### config.mk
export PLATFORM = asap7
export DESIGN_NAME = arith_stat_unit
export DESIGN_NICKNAME = d
export VERILOG_FILES = /design/src/rtl/arith_pkg.sv /design/src/rtl/arith_stat_unit_stat_accum.sv /design/src/rtl/arith_stat_unit.sv
export SDC_FILE = /design/constraint.sdc
export NUM_CORES = 1
export LEC_CHECK = 0
export BUFFER_PORTS_ARGS = -buffer_cell BUFx4_ASAP7_75t_R
export CORE_MARGIN = 0.5
export CORE_UTILIZATION = 45
export CORNER = TC
export DETAILED_ROUTE_END_ITERATION = 10
export GPL_TIMING_DRIVEN = 0
export PLACE_DENSITY_LB_ADDON = 0.08
export SETUP_SLACK_MARGIN = 30.0
export SLEW_MARGIN = 5
export SYNTH_ARGS = -nofsm -noshare
export SYNTH_HDL_FRONTEND = slang
export SYNTH_HIERARCHICAL = 1
export SYNTH_MINIMUM_KEEP_SIZE = 0
export SYNTH_SLANG_ARGS = --single-unit
### constraint.sdc
# times in ps, capacitances in fF
create_clock -name clk -period 428 [get_ports clk]
set_input_delay 85.6 -clock clk [delete_from_list [all_inputs] [get_ports clk]]
set_output_delay 85.6 -clock clk [all_outputs]
set_load 0.5 [all_outputs]
### src/rtl/arith_pkg.sv
// Shared types and arithmetic helpers for the operand-pair statistics unit.
// Helpers work on fixed maximum widths; callers pass the real widths and truncate the result.
package arith_pkg;

  localparam int MAX_W = 32;

  typedef enum logic [2:0] {
    LT = 3'b100,
    EQ = 3'b010,
    GT = 3'b001
  } cmp_t;

  // sum holds the exact (w+1)-bit sum of the extended operands in its low bits.
  function automatic logic sum_ovf(input logic [MAX_W:0] sum, input int w, input logic sgn);
    logic top;
    logic nxt;
    top = |(sum & ((MAX_W + 1)'(1) << w));
    nxt = |(sum & ((MAX_W + 1)'(1) << (w - 1)));
    return sgn ? (top ^ nxt) : top;
  endfunction

  function automatic logic [MAX_W-1:0] sat_add_w(input logic [MAX_W:0] sum, input int w,
                                                 input logic sgn, input logic sat);
    logic [MAX_W-1:0] mask;
    logic [MAX_W-1:0] msb;
    logic [MAX_W-1:0] res;
    logic             top;
    mask = {MAX_W{1'b1}} >> (MAX_W - w);
    msb  = MAX_W'(1) << (w - 1);
    top  = |(sum & ((MAX_W + 1)'(1) << w));
    res  = sum[MAX_W-1:0] & mask;
    if (sat && sum_ovf(sum, w, sgn)) begin
      if (!sgn)    res = mask;
      else if (top) res = msb;
      else          res = msb - MAX_W'(1);
    end
    return res;
  endfunction

  // The accumulator is reinterpreted per sample: signed view when sgn=1, unsigned otherwise.
  function automatic logic [63:0] sat_ext_acc(input logic [63:0] acc, input logic [MAX_W-1:0] sample,
                                              input int w, input int acc_w, input logic sgn);
    logic        [63:0] wmask;
    logic        [63:0] amask;
    logic signed [63:0] x;
    logic signed [63:0] y;
    logic signed [63:0] s;
    logic signed [63:0] hi;
    logic signed [63:0] lo;
    wmask = {64{1'b1}} >> (64 - w);
    amask = {64{1'b1}} >> (64 - acc_w);
    x = 64'(sample) & wmask;
    y = acc & amask;
    if (sgn) begin
      if (|(x & (64'(1) << (w - 1))))     x = x | ~wmask;
      if (|(y & (64'(1) << (acc_w - 1)))) y = y | ~amask;
      hi = $signed(amask >> 1);
      lo = ~hi;
    end else begin
      hi = $signed(amask);
      lo = '0;
    end
    s = x + y;
    if (s > hi)      s = hi;
    else if (s < lo) s = lo;
    return s & amask;
  endfunction

endpackage

### src/rtl/arith_stat_unit_stat_accum.sv
// Second pipeline stage: finishes the sum (wrap/saturate), then updates the
// saturating accumulator and the sticky-at-max sample counter.
module stat_accum
  import arith_pkg::*;
#(
  parameter int W     = 4,
  parameter int ACC_W = 12,
  parameter int CNT_W = 8
) (
  input  logic             clk,
  input  logic             reset,
  input  logic             in_valid,
  input  logic [W:0]       sum,
  input  cmp_t             cmp,
  input  logic             sgn,
  input  logic             sat,
  input  logic             clear,
  output logic             out_valid,
  output logic [W-1:0]     ans1,
  output logic [2:0]       ans2,
  output logic [ACC_W-1:0] ans3,
  output logic             ovf,
  output logic [CNT_W-1:0] cnt
);

  logic [W-1:0]     ans1_next;
  logic             ovf_next;
  logic [ACC_W-1:0] ans3_next;
  logic [CNT_W-1:0] cnt_next;

  // A clear restarts the statistics from this very sample.
  always_comb begin
    ans1_next = W'(sat_add_w((MAX_W + 1)'(sum), W, sgn, sat));
    ovf_next  = sum_ovf((MAX_W + 1)'(sum), W, sgn);
    ans3_next = ACC_W'(sat_ext_acc(clear ? 64'(0) : 64'(ans3), MAX_W'(ans1_next), W, ACC_W, sgn));
    if (clear)     cnt_next = CNT_W'(1);
    else if (&cnt) cnt_next = cnt;
    else           cnt_next = cnt + CNT_W'(1);
  end

  always_ff @(posedge clk) begin
    if (reset) begin
      out_valid <= 1'b0;
      ans1      <= '0;
      ans2      <= '0;
      ans3      <= '0;
      ovf       <= 1'b0;
      cnt       <= '0;
    end else begin
      out_valid <= in_valid;
      if (in_valid) begin
        ans1 <= ans1_next;
        ans2 <= cmp;
        ans3 <= ans3_next;
        ovf  <= ovf_next;
        cnt  <= cnt_next;
      end
    end
  end

endmodule

### src/rtl/arith_stat_unit.sv
// Two-stage streaming add/compare unit with running statistics.
// Stage 1 (here) forms the exact sum and compare flags; stage 2 lives in stat_accum.
module arith_stat_unit
  import arith_pkg::*;
#(
  parameter int W     = 4,
  parameter int ACC_W = 12,
  parameter int CNT_W = 8
) (
  input  logic             clk,
  input  logic             reset,
  input  logic             in_valid,
  input  logic [W-1:0]     a,
  input  logic [W-1:0]     b,
  input  logic             sgn,
  input  logic             sat,
  input  logic             clear,
  output logic             out_valid,
  output logic [W-1:0]     ans1,
  output logic [2:0]       ans2,
  output logic [ACC_W-1:0] ans3,
  output logic             ovf,
  output logic [CNT_W-1:0] cnt
);

  logic [W:0] a_ext;
  logic [W:0] b_ext;
  cmp_t       cmp_next;

  logic       s1_valid;
  logic [W:0] s1_sum;
  cmp_t       s1_cmp;
  logic       s1_sgn;
  logic       s1_sat;
  logic       s1_clear;

  // One extra bit keeps the sum exact and lets a single signed compare serve both modes.
  always_comb begin
    a_ext = sgn ? {a[W-1], a} : {1'b0, a};
    b_ext = sgn ? {b[W-1], b} : {1'b0, b};
    if ($signed(a_ext) < $signed(b_ext)) cmp_next = LT;
    else if (a_ext == b_ext)             cmp_next = EQ;
    else                                 cmp_next = GT;
  end

  always_ff @(posedge clk) begin
    if (reset) begin
      s1_valid <= 1'b0;
      s1_sum   <= '0;
      s1_cmp   <= EQ;
      s1_sgn   <= 1'b0;
      s1_sat   <= 1'b0;
      s1_clear <= 1'b0;
    end else begin
      s1_valid <= in_valid;
      if (in_valid) begin
        s1_sum   <= a_ext + b_ext;
        s1_cmp   <= cmp_next;
        s1_sgn   <= sgn;
        s1_sat   <= sat;
        s1_clear <= clear;
      end
    end
  end

  stat_accum #(
    .W     (W),
    .ACC_W (ACC_W),
    .CNT_W (CNT_W)
  ) u_stat_accum (
    .clk       (clk),
    .reset     (reset),
    .in_valid  (s1_valid),
    .sum       (s1_sum),
    .cmp       (s1_cmp),
    .sgn       (s1_sgn),
    .sat       (s1_sat),
    .clear     (s1_clear),
    .out_valid (out_valid),
    .ans1      (ans1),
    .ans2      (ans2),
    .ans3      (ans3),
    .ovf       (ovf),
    .cnt       (cnt)
  );

endmodule

==> results of run 1 <==
[worst paths after layout]
| kind | depth (start not counted) | to | startpoint | slack (ps) |
|---|---|---|---|---|
| setup / recovery | 12 | u_stat_accum/ans3[9] | s1_sat | 16 |
| hold / removal | 2 | u_stat_accum/ans3[0] | reset | 51 |
| setup reg to reg | 12 | u_stat_accum/ans3[9] | s1_sat | 16 |
| hold reg to reg | 1 | u_stat_accum/cnt[5] | u_stat_accum/cnt[5] | 62 |
[worst max-delay path, cell delays in order (launching register included)]
cell      delay [ps]
DFFHQNx1          64
INVx2             21
AND2x4            28
AO21x1            21
BUFx6f            22
AO21x1            23
AND4x1            35
AOI211x1          34
OR4x2             57
AND4x2            25
BUFx6f            22
AO22x2            27
AOI221x1          14
[cell usage after synthesis (all sizes together), types with 8 or more instances]
master / count
OA211: 22
NAND2: 29
NOR2: 15
OAI21: 8
AO21: 29
OR2: 9
INV: 57
XNOR2: 18
OR4: 8
DFFHQN: 41
AOI221: 12
AND3: 19
OA21: 9
BUF: 24
AND2: 22
OR3: 12
[stage by stage]
stage                     std cells  TNS, ps  hold slack [ps]
final                           535        0             50.9
after global routing            535        0             47.9
after CTS                       533        0             49.0
after detailed placement        509    -57.4             63.8
after global placement          509    -51.8             61.9
after floorplan                 391        0             59.7
[cells by family after synthesis]
logic type,after synthesis,synth area share (%)
AOI/OAI and AO/OA,116,32.1
and+or+nand+nor,128,24.7
adders and majority gates,3,1.27
buffers and inverters,81,9.84
xor gates and xnor gates,22,7.30
DFF,41,24.8
[state kept, by name, summed over array words and instances, names as in the netlist]
| register | cells |
|---|---|
| u_stat_accum/ans1 | 4 |
| s1_sat | 1 |
| u_stat_accum/ovf | 1 |
| s1_sgn | 1 |
| u_stat_accum/ans2 | 3 |
| u_stat_accum/cnt | 8 |
| s1_sum | 5 |
| u_stat_accum/ans3 | 12 |
| u_stat_accum/out_valid | 1 |
| s1_cmp | 3 |
| s1_clear | 1 |
| s1_valid | 1 |
[report_power, final]
group	internal [uW]	switching [uW]	total, uW	leakage (uW)
registers	122	6.48	128	0.00921
logic	65.2	60.0	125	0.0432
clock network	39.3	40.1	79.4	0.00119
[what timing repair did]
item                                    4_1_cts  5_1_grt
endpoints found under the setup margin       12       12
hold endpoints to repair                      0        0
gates cloned                                  1        0
pin swaps                                     9        1
setup buffers                                16        2
gates resized for setup                      11        1
[layout make-up]
class                      count  area (um2)
fill                         607        47.9
clock buffer                   7       0.919
inverter                      57        2.62
timing repair buffer          61        6.01
tap                           76        2.22
buffer                        24        2.27
multi-input combinational    269        31.9
sequential                    41        12.0
[layer usage]
| metal | part of all wire [%] | track usage (%) | wire, um | vias up |
|---|---|---|---|---|
| M7 | 0 | 0 | 0 | - |
| M3 | 50 | 20.2 | 505 | 189 |
| M6 | 0 | 0 | 0 | 0 |
| M2 | 42 | 24.4 | 424 | 2061 |
| M4 | 6.7 | 2.21 | 68 | 32 |
| M1 | - | - | - | 1505 |
| M5 | 2.1 | 1.85 | 21 | 0 |
==> results.ini, run 1 <==
[status]
status=finished clean

[sta]
slew_headroom_pct=75.3
finClkSkew_ps=5.81
setup_violations=0
fin_ws_ps=16.4
final_hold_viol_count=0
rsz0062_at_grt=yes
maxSlewViolCount=0
period_share_pct=96.2
fmax_ghz=2.43
post-route-min-period_ps=412
worst_pin_slew_ps=79.0

[cts]
h-tree-depth=2
root_buffer=BUFx2
clk_pin_slew_ps=42
cts_buffers=5
cts_tree=done
insertion_delay_ps=56
hold_buffers=0
clock_path_buffers=2
cts.sinks=41

[power_and_ir_drop]
p_leak_uw=0.0536
p_per_area_nw_per_um2=5740
finalPower_uw=333
ir_drop_mv=1.87

[synthesis]
synth_top_area_share_pct=24.8
synth_seq_area_share_pct=24.8
synthFlopType=DFFHQNx1
synth_cells=391
synth-seq-cells=41
yosys_warnings=33
syn_area_um2=48.3
ys_top_cells_by_area=DFFHQNx1 (25%), XNOR2x2 (6.0%), OA211x2 (5.3%), AO21x1 (5.3%), AOI221x1 (5.1%)
syn_nets=408
syn_avg_cell_area_um2=0.124
yosysUniqueCellTypes=46
yosysTopAreaCell=DFFHQNx1
synthArstFlopShare_pct=0

[die]
dieArea_um2=129
num_rows=38
core_um2=106
die_w_um=11.4
initial_core_util_pct=45.6
io_pins=43
die_h_um=11.4

[routing]
first_pass_iters=5
routed_wl_um=1020
wl_per_cell_um=1.91
vias_per_cell=7.08
drc_errors=0
drt_iter0_markers=89
ant_nets=0
num_vias=3787

[placement]
place_congestion=0.561
post-place-ws_ps=-7.94
place_area_um2=54.9
place.port_buffers=42
hpwl_um=746

[worst_setup_path]
worst-path-max-fanout=10
crit_type=reg -> reg
worstSetupStartpointType=register
worst_ep_required_time_ps=470
end_kind=register
crit_arrival_ps=453

[worst_hold_path]
hp-class=in -> reg

[grt]
grt_max_degree=13
grt_use_total_pct=10.0
grt_pass1_wl_um=1630
grt.overflow.total=0
grt_pass1_vias=3386

[layout]
mostFrequentLayoutCells=INVx1 (51), BUFx4 (42), DFFHQNx1 (41)
fin_util_pct=54.8
num_antenna_cells=0
final_common_cell=INVx1
layout.nets=476
design_area_um2=57.9
syn2layout_area_growth_pct=20.0
drive_gt1_share_pct=45.5

[run]
cap_viol_max_count=0

Note: power is estimated with default switching activity, not from simulation.
==> run 2: changes to the inputs <==
- clock period: 428 -> 507 ps (I/O delays scaled with it)
==> run 2 against run 1 <==
  * Register-to-register slack gained 30 ps
  * Flip-flop and latch count is the same
  * Clock skew grew 1.6 ps
  * Wire length shrank 3.4%
  * First-iteration DRC count shrank 20%
  * Largest cell class unchanged
  * Clock power shrank 14%
  * Sequential power shrank 16%
  * Critical path type unchanged
  * Sequential share of layout area grew 0.80 points
  * Hold slack gained 10 ps
==> results.ini, run 2 (synthesis results as in run 1) <==
[routing]
num_vias=3716  ; -1.9%
wl_per_cell_um=1.91  ; about the same
drc_errors=0  ; unchanged
ant_nets=0  ; unchanged
routed_wl_um=985  ; -3.4%
drt_iter0_markers=71  ; -20%
first_pass_iters=4  ; -1
vias_per_cell=7.19  ; +1.5%

[placement]
post-place-ws_ps=60.1  ; +68.0 ps
place.port_buffers=42  ; unchanged
place_congestion=0.560  ; -0.21%
hpwl_um=748  ; +0.23%
place_area_um2=54.8  ; -0.24%

[layout]
layout.nets=457  ; -4.0%
drive_gt1_share_pct=41.0  ; -4.5 points
mostFrequentLayoutCells=INVx1 (53), BUFx4 (42), DFFHQNx1 (41)
largest_register_ffs=12  ; unchanged
syn2layout_area_growth_pct=15.5
top_register=u_stat_accum/ans3
final_common_cell=INVx1
top_regs=u_stat_accum/ans3 x12, u_stat_accum/cnt x8, s1_sum x5
num_antenna_cells=0  ; unchanged
design_area_um2=55.8  ; -3.7%

[worst_hold_path]
hp-class=reg -> reg

[sta]
slew_headroom_pct=73.4  ; -1.9 points
final_hold_viol_count=0  ; unchanged
post-route-min-period_ps=461  ; +48.9 ps
fin_ws_ps=46.5  ; +30.1 ps
worst_pin_slew_ps=85.2  ; +6.18 ps
fmax_ghz=2.17  ; -11%
finalSetupTns_ps=0  ; unchanged
rsz0062_at_grt=no
setup_violations=0  ; unchanged
finClkSkew_ps=7.36  ; +1.55 ps
whs_ps=61.3  ; +10.4 ps
period_share_pct=90.8  ; -5.3 points
maxSlewViolCount=0  ; unchanged

[power_and_ir_drop]
finalPower_uw=276  ; -17%
p_per_area_nw_per_um2=4940  ; -14%
ir_drop_mv=2.32  ; +24%
p_leak_uw=0.0496  ; -7.4%

[grt]
grt_pass1_wl_um=1600  ; -2.2%
grt_max_degree=15  ; +2
grt.overflow.total=0  ; unchanged
grt_pass1_vias=3372  ; -0.41%
grt_use_total_pct=9.71  ; -0.32 points

[cts]
insertion_delay_ps=58  ; +2 ps
cts.sinks=41  ; unchanged
cts_tree=done
hold_buffers=0  ; unchanged
clk_pin_slew_ps=47  ; +5 ps
cts_resized=0  ; -11
clock_path_buffers=2  ; unchanged
cts_setup_buffers=0  ; -16
h-tree-depth=2  ; unchanged
root_buffer=BUFx2
cts_buffers=5  ; unchanged

[die]
die_w_um=11.4  ; unchanged
die_h_um=11.4  ; unchanged
core_um2=106  ; unchanged
dieArea_um2=129  ; unchanged
initial_core_util_pct=45.6  ; unchanged
io_pins=43  ; unchanged
num_rows=38  ; unchanged

[worst_setup_path]
crit_type=reg -> reg
crit_arrival_ps=502  ; +49 ps
worst_ep_required_time_ps=549  ; +79 ps
worstSetupStartpointType=register
worst-path-max-fanout=10  ; unchanged
end_kind=register

[status]
status=finished clean

[run]
cap_viol_max_count=0  ; unchanged

## run 2: changes by cell type in the layout (fill, tap and decap cells not counted), moves of 3 or more
cell / before / now
BUFx6f: 8 / 4
NOR2x2: 3 / 0
NOR2x1: 12 / 15
BUFx3: 19 / 2
## run 2: per-layer routing
layer  GRT usage (%)  wire [um]  up-vias
M1                 -          -     1469
M2              23.2        417     2028
M3              20.0        488      187
M4              2.46         63       30
M5              1.35         14        2
M6                 0          0        0
M7                 0          0        -
## run 2: path summary, 6_finish.rpt
check	start	to	slack (ps)	cells past startpoint
worst min-delay path	u_stat_accum/cnt[5]	u_stat_accum/cnt[5]	61	1
worst min register to register	u_stat_accum/cnt[5]	u_stat_accum/cnt[5]	61	1
worst max-delay path	s1_sat	u_stat_accum/ans3[9]	46	11
worst max register to register	s1_sat	u_stat_accum/ans3[9]	46	11
## run 2: where the power goes
| part | switching, uW | internal (uW) | leakage [uW] |
|---|---|---|---|
| Combinational | 48.9 | 50.1 | 0.0392 |
| Clock | 36.9 | 31.8 | 0.00126 |
| Sequential | 5.34 | 103 | 0.00921 |
## run 2: worst max-delay path: stages, from the launching register on
cell	delay, ps
DFFHQNx1	65
INVx1	26
AND2x4	31
NAND2x1	32
AND3x1	50
AO22x1	41
AO221x1	42
AOI211x1	37
OR3x1	41
BUFx3	30
AO22x2	31
AOI221x1	14
## run 2: stage by stage
stage | instances | util [%]
6_report | 517 | 52.7
5_1_grt | 517 | 52.7
4_1_cts | 517 | 52.7
3_5_place_dp | 509 | 51.8
3_3_place_gp | 509 | 51.8
2_1_floorplan | 391 | -
## run 2: area by class of cell
class / count / area, um2
tap: 76 / 2.22
clock inverter: 2 / 0.175
clock buffer: 6 / 0.802
sequential: 41 / 12.0
multi-input combinational: 269 / 31.6
fill: 581 / 50.0
buffer: 24 / 2.16
timing repair buffer: 42 / 4.29
inverter: 57 / 2.60
==> run 3: changes to the inputs <==
- SYNTH_HIERARCHICAL: 1 -> unset
- SYNTH_MINIMUM_KEEP_SIZE: 0 -> unset
==> run 3 against run 2 <==
  * Final cell count fell by 2.3%
  * Hold slack got worse by 1.7 ps
  * Non-clock buffer count rose by 4
  * First-iteration DRC count fell by 18%
  * Design area fell by 3.1%
==> results.ini, run 3 <==
[worst_setup_path]
path_cells=NOR2x2 > NAND2x2 > AND4x1 > BUFx3 > FAx1 > INVx1 > AOI221x1 > OA211x2 > AND4x1 > OR3x1 > OA31x2 > BUFx6f > AOI221x1
crit_arrival_ps=495  ; -7 ps
end_kind=register
crit_type=reg -> reg
cp_num_buf_inv=3  ; +1
worst_ep_required_time_ps=546  ; -3 ps
worst-path-max-fanout=10  ; unchanged
crit_path_top_delay_cell=DFFHQNx1
worstSetupStartpointType=register
cpPeakStageDelay_ps=75  ; +11 ps
cp_top_family=simple AND/OR/NAND/NOR gates

[grt]
grt_pass1_vias=3292  ; -2.4%
grt_use_total_pct=9.38  ; -0.33 points
grt_pass1_wl_um=1500  ; -5.8%
grt_max_degree=14  ; -1
grt.overflow.total=0  ; unchanged

[synthesis]
synth_seq_area_share_pct=25.9  ; +1.2 points
yosysUniqueCellTypes=39  ; -15%
synth_top_area_share_pct=25.9  ; +1.2 points
yosys_warnings=1  ; -97%
yosysTopAreaCell=DFFHQNx1
syn_avg_cell_area_um2=0.124  ; about the same
synth_cells=373  ; -4.6%
ys_top_cells_by_area=DFFHQNx1 (26%), NAND2x1 (7.2%), OA211x2 (5.6%), XNOR2x2 (5.6%), AOI221x1 (5.3%)
synthArstFlopShare_pct=0  ; unchanged
synth-seq-cells=41  ; unchanged
syn_nets=391  ; -4.2%
synth_common_cells=INVx1 (55), DFFHQNx1 (41), NAND2x1 (38)
yosysMostFrequentCell=INVx1
syn_area_um2=46.1  ; -4.6%
synthFlopType=DFFHQNx1

[routing]
wl_per_cell_um=1.79  ; -6.3%
vias_per_cell=6.86  ; -4.5%
drc_errors=0  ; unchanged
num_vias=3465  ; -6.8%
ant_nets=0  ; unchanged
drt-m2-wl_um=358  ; -14%
routed_wl_um=902  ; -8.4%
routed-wl-m4_um=53  ; -16%
drt_iter0_markers=58  ; -18%
dr_wl_m3_um=474  ; -2.9%
first_pass_iters=4  ; unchanged

[die]
dieArea_um2=124  ; -4.2%
initial_core_util_pct=45.9  ; +0.27 points
die_w_um=11.1  ; -2.1%
io_pins=43  ; unchanged
die_h_um=11.1  ; -2.1%
core_um2=100  ; -5.2%
num_rows=37  ; -2.6%

[sta]
finClkSkew_ps=6.21  ; -1.15 ps
final_hold_viol_count=0  ; unchanged
post-route-min-period_ps=456  ; -4.16 ps
worst_pin_slew_ps=96.5  ; +11.3 ps
slew_headroom_pct=69.9  ; -3.5 points
period_share_pct=90.0  ; -0.82 points
rsz0062_at_grt=no
fin_ws_ps=50.6  ; +4.16 ps
setup_violations=0  ; unchanged
maxSlewViolCount=0  ; unchanged
finalSetupTns_ps=0  ; unchanged
fmax_ghz=2.19  ; +0.91%

[layout]
num_antenna_cells=0  ; unchanged
fillCellCount=586  ; +0.86%
syn2layout_area_growth_pct=17.3
design_area_um2=54.0  ; -3.1%
final_common_cell=INVx1
largest_register_ffs=12  ; unchanged
layout.nets=448  ; -2.0%
top_regs=u_stat_accum.ans3 x12, u_stat_accum.cnt x8, s1_sum x5
drive_gt1_share_pct=42.0  ; +0.95 points
top_register=u_stat_accum.ans3
mostFrequentLayoutCells=INVx1 (55), DFFHQNx1 (41), BUFx4 (40)

[power_and_ir_drop]
ir_drop_mv=1.24  ; -47%
p_leak_uw=0.0489  ; -1.5%
p_per_area_nw_per_um2=4680  ; -5.3%

[placement]
place_area_um2=52.3  ; -4.5%
post-place-ws_ps=31.8  ; -28.3 ps
place_congestion=0.556  ; -0.63%
hpwl_um=695  ; -7.1%
place.port_buffers=40  ; -4.8%

[cts]
hold_buffers=0  ; unchanged
cts.sinks=41  ; unchanged
h-tree-depth=2  ; unchanged
clock_path_buffers=2  ; unchanged
cts_tree=done
cts_buffers=5  ; unchanged
clk_pin_slew_ps=41  ; -6 ps
root_buffer=BUFx2
insertion_delay_ps=56  ; -2 ps

[worst_hold_path]
hp-class=reg -> reg

[status]
status=finished clean

[run]
cap_viol_max_count=0  ; unchanged

-- run 3: cell types whose count changed after synthesis, moves of 4 or more --
cell	before	now
AND2x2	21	16
AO31x2	7	3
AOI21x1	4	8
AO221x1	4	0
NAND2x1	28	38
AO21x1	29	23
NOR2x1	15	9
OR2x2	9	13
AND3x1	18	14
-- run 3: what timing repair did --
item                       in CTS  in global routing
setup endpoints to repair       9                 10
resized for setup               0                  1
pin swaps                       0                  3
setup buffers                   2                  8
-- run 3: final timing paths --
check | start | to | slack (ps) | cells past startpoint
max | s1_sat | u_stat_accum.ans3[3] | 51 | 13
min | u_stat_accum.cnt[7] | u_stat_accum.cnt[7] | 60 | 1
max reg2reg | s1_sat | u_stat_accum.ans3[3] | 51 | 13
min reg2reg | u_stat_accum.cnt[7] | u_stat_accum.cnt[7] | 60 | 1
-- run 3: kinds of logic after synthesis --
| logic type | after synthesis | synth area share, % |
|---|---|---|
| and+or+nand+nor | 125 | 25.3 |
| AOI/OAI and AO/OA | 104 | 30.0 |
| buffers and inverters | 76 | 9.18 |
| DFF | 41 | 25.9 |
| xor gates and xnor gates | 20 | 6.96 |
| adders and majority gates | 7 | 2.63 |
-- run 3: stage by stage --
step / total power, uW / hold slack [ps] / utilization, % / cells
finish: 253 / 59.6 / 53.9 / 505
global route: 262 / 61.4 / 53.9 / 505
CTS: 253 / 59.5 / 53.1 / 497
detailed placement: 199 / 59.4 / 52.1 / 487
global placement: 198 / 60.3 / 52.1 / 487
floorplan: 181 / 57.7 / - / 373
-- run 3: worst reg2reg max path, stage by stage, from the launching register on --
cell and delay (ps):
DFFHQNx1 75, NOR2x2 31, NAND2x2 22, AND4x1 32, BUFx3 23, FAx1 18, INVx1 24, AOI221x1 33
OA211x2 49, AND4x1 21, OR3x1 36, OA31x2 33, BUFx6f 26, AOI221x1 18
-- run 3: layer usage --
metal,global-route usage [%],share of wire [%],vias to the layer above
M1,-,-,1390
M2,21.7,40,1892
M3,20.0,53,154
M4,1.60,5.9,29
M5,1.83,1.8,0
M6,0,0,0
M7,0,0,-
-- run 3: area by class of cell --
type	instances	area [um2]	area share [%]
buffer	20	1.76	3.26
clock buffer	7	0.685	1.27
clock inverter	1	0.102	0.189
inverter	56	2.46	4.56
multi-input combinational	256	29.9	55.4
sequential	41	12.0	22.1
tap	74	2.16	3.99
timing repair buffer	50	4.96	9.17
-- run 3: report_power, final --
| part | total [uW] | switching [uW] | internal [uW] |
|---|---|---|---|
| Combinational | 88.3 | 43.6 | 44.7 |
| Sequential | 108 | 5.50 | 102 |
| Clock | 56.8 | 33.6 | 23.2 |
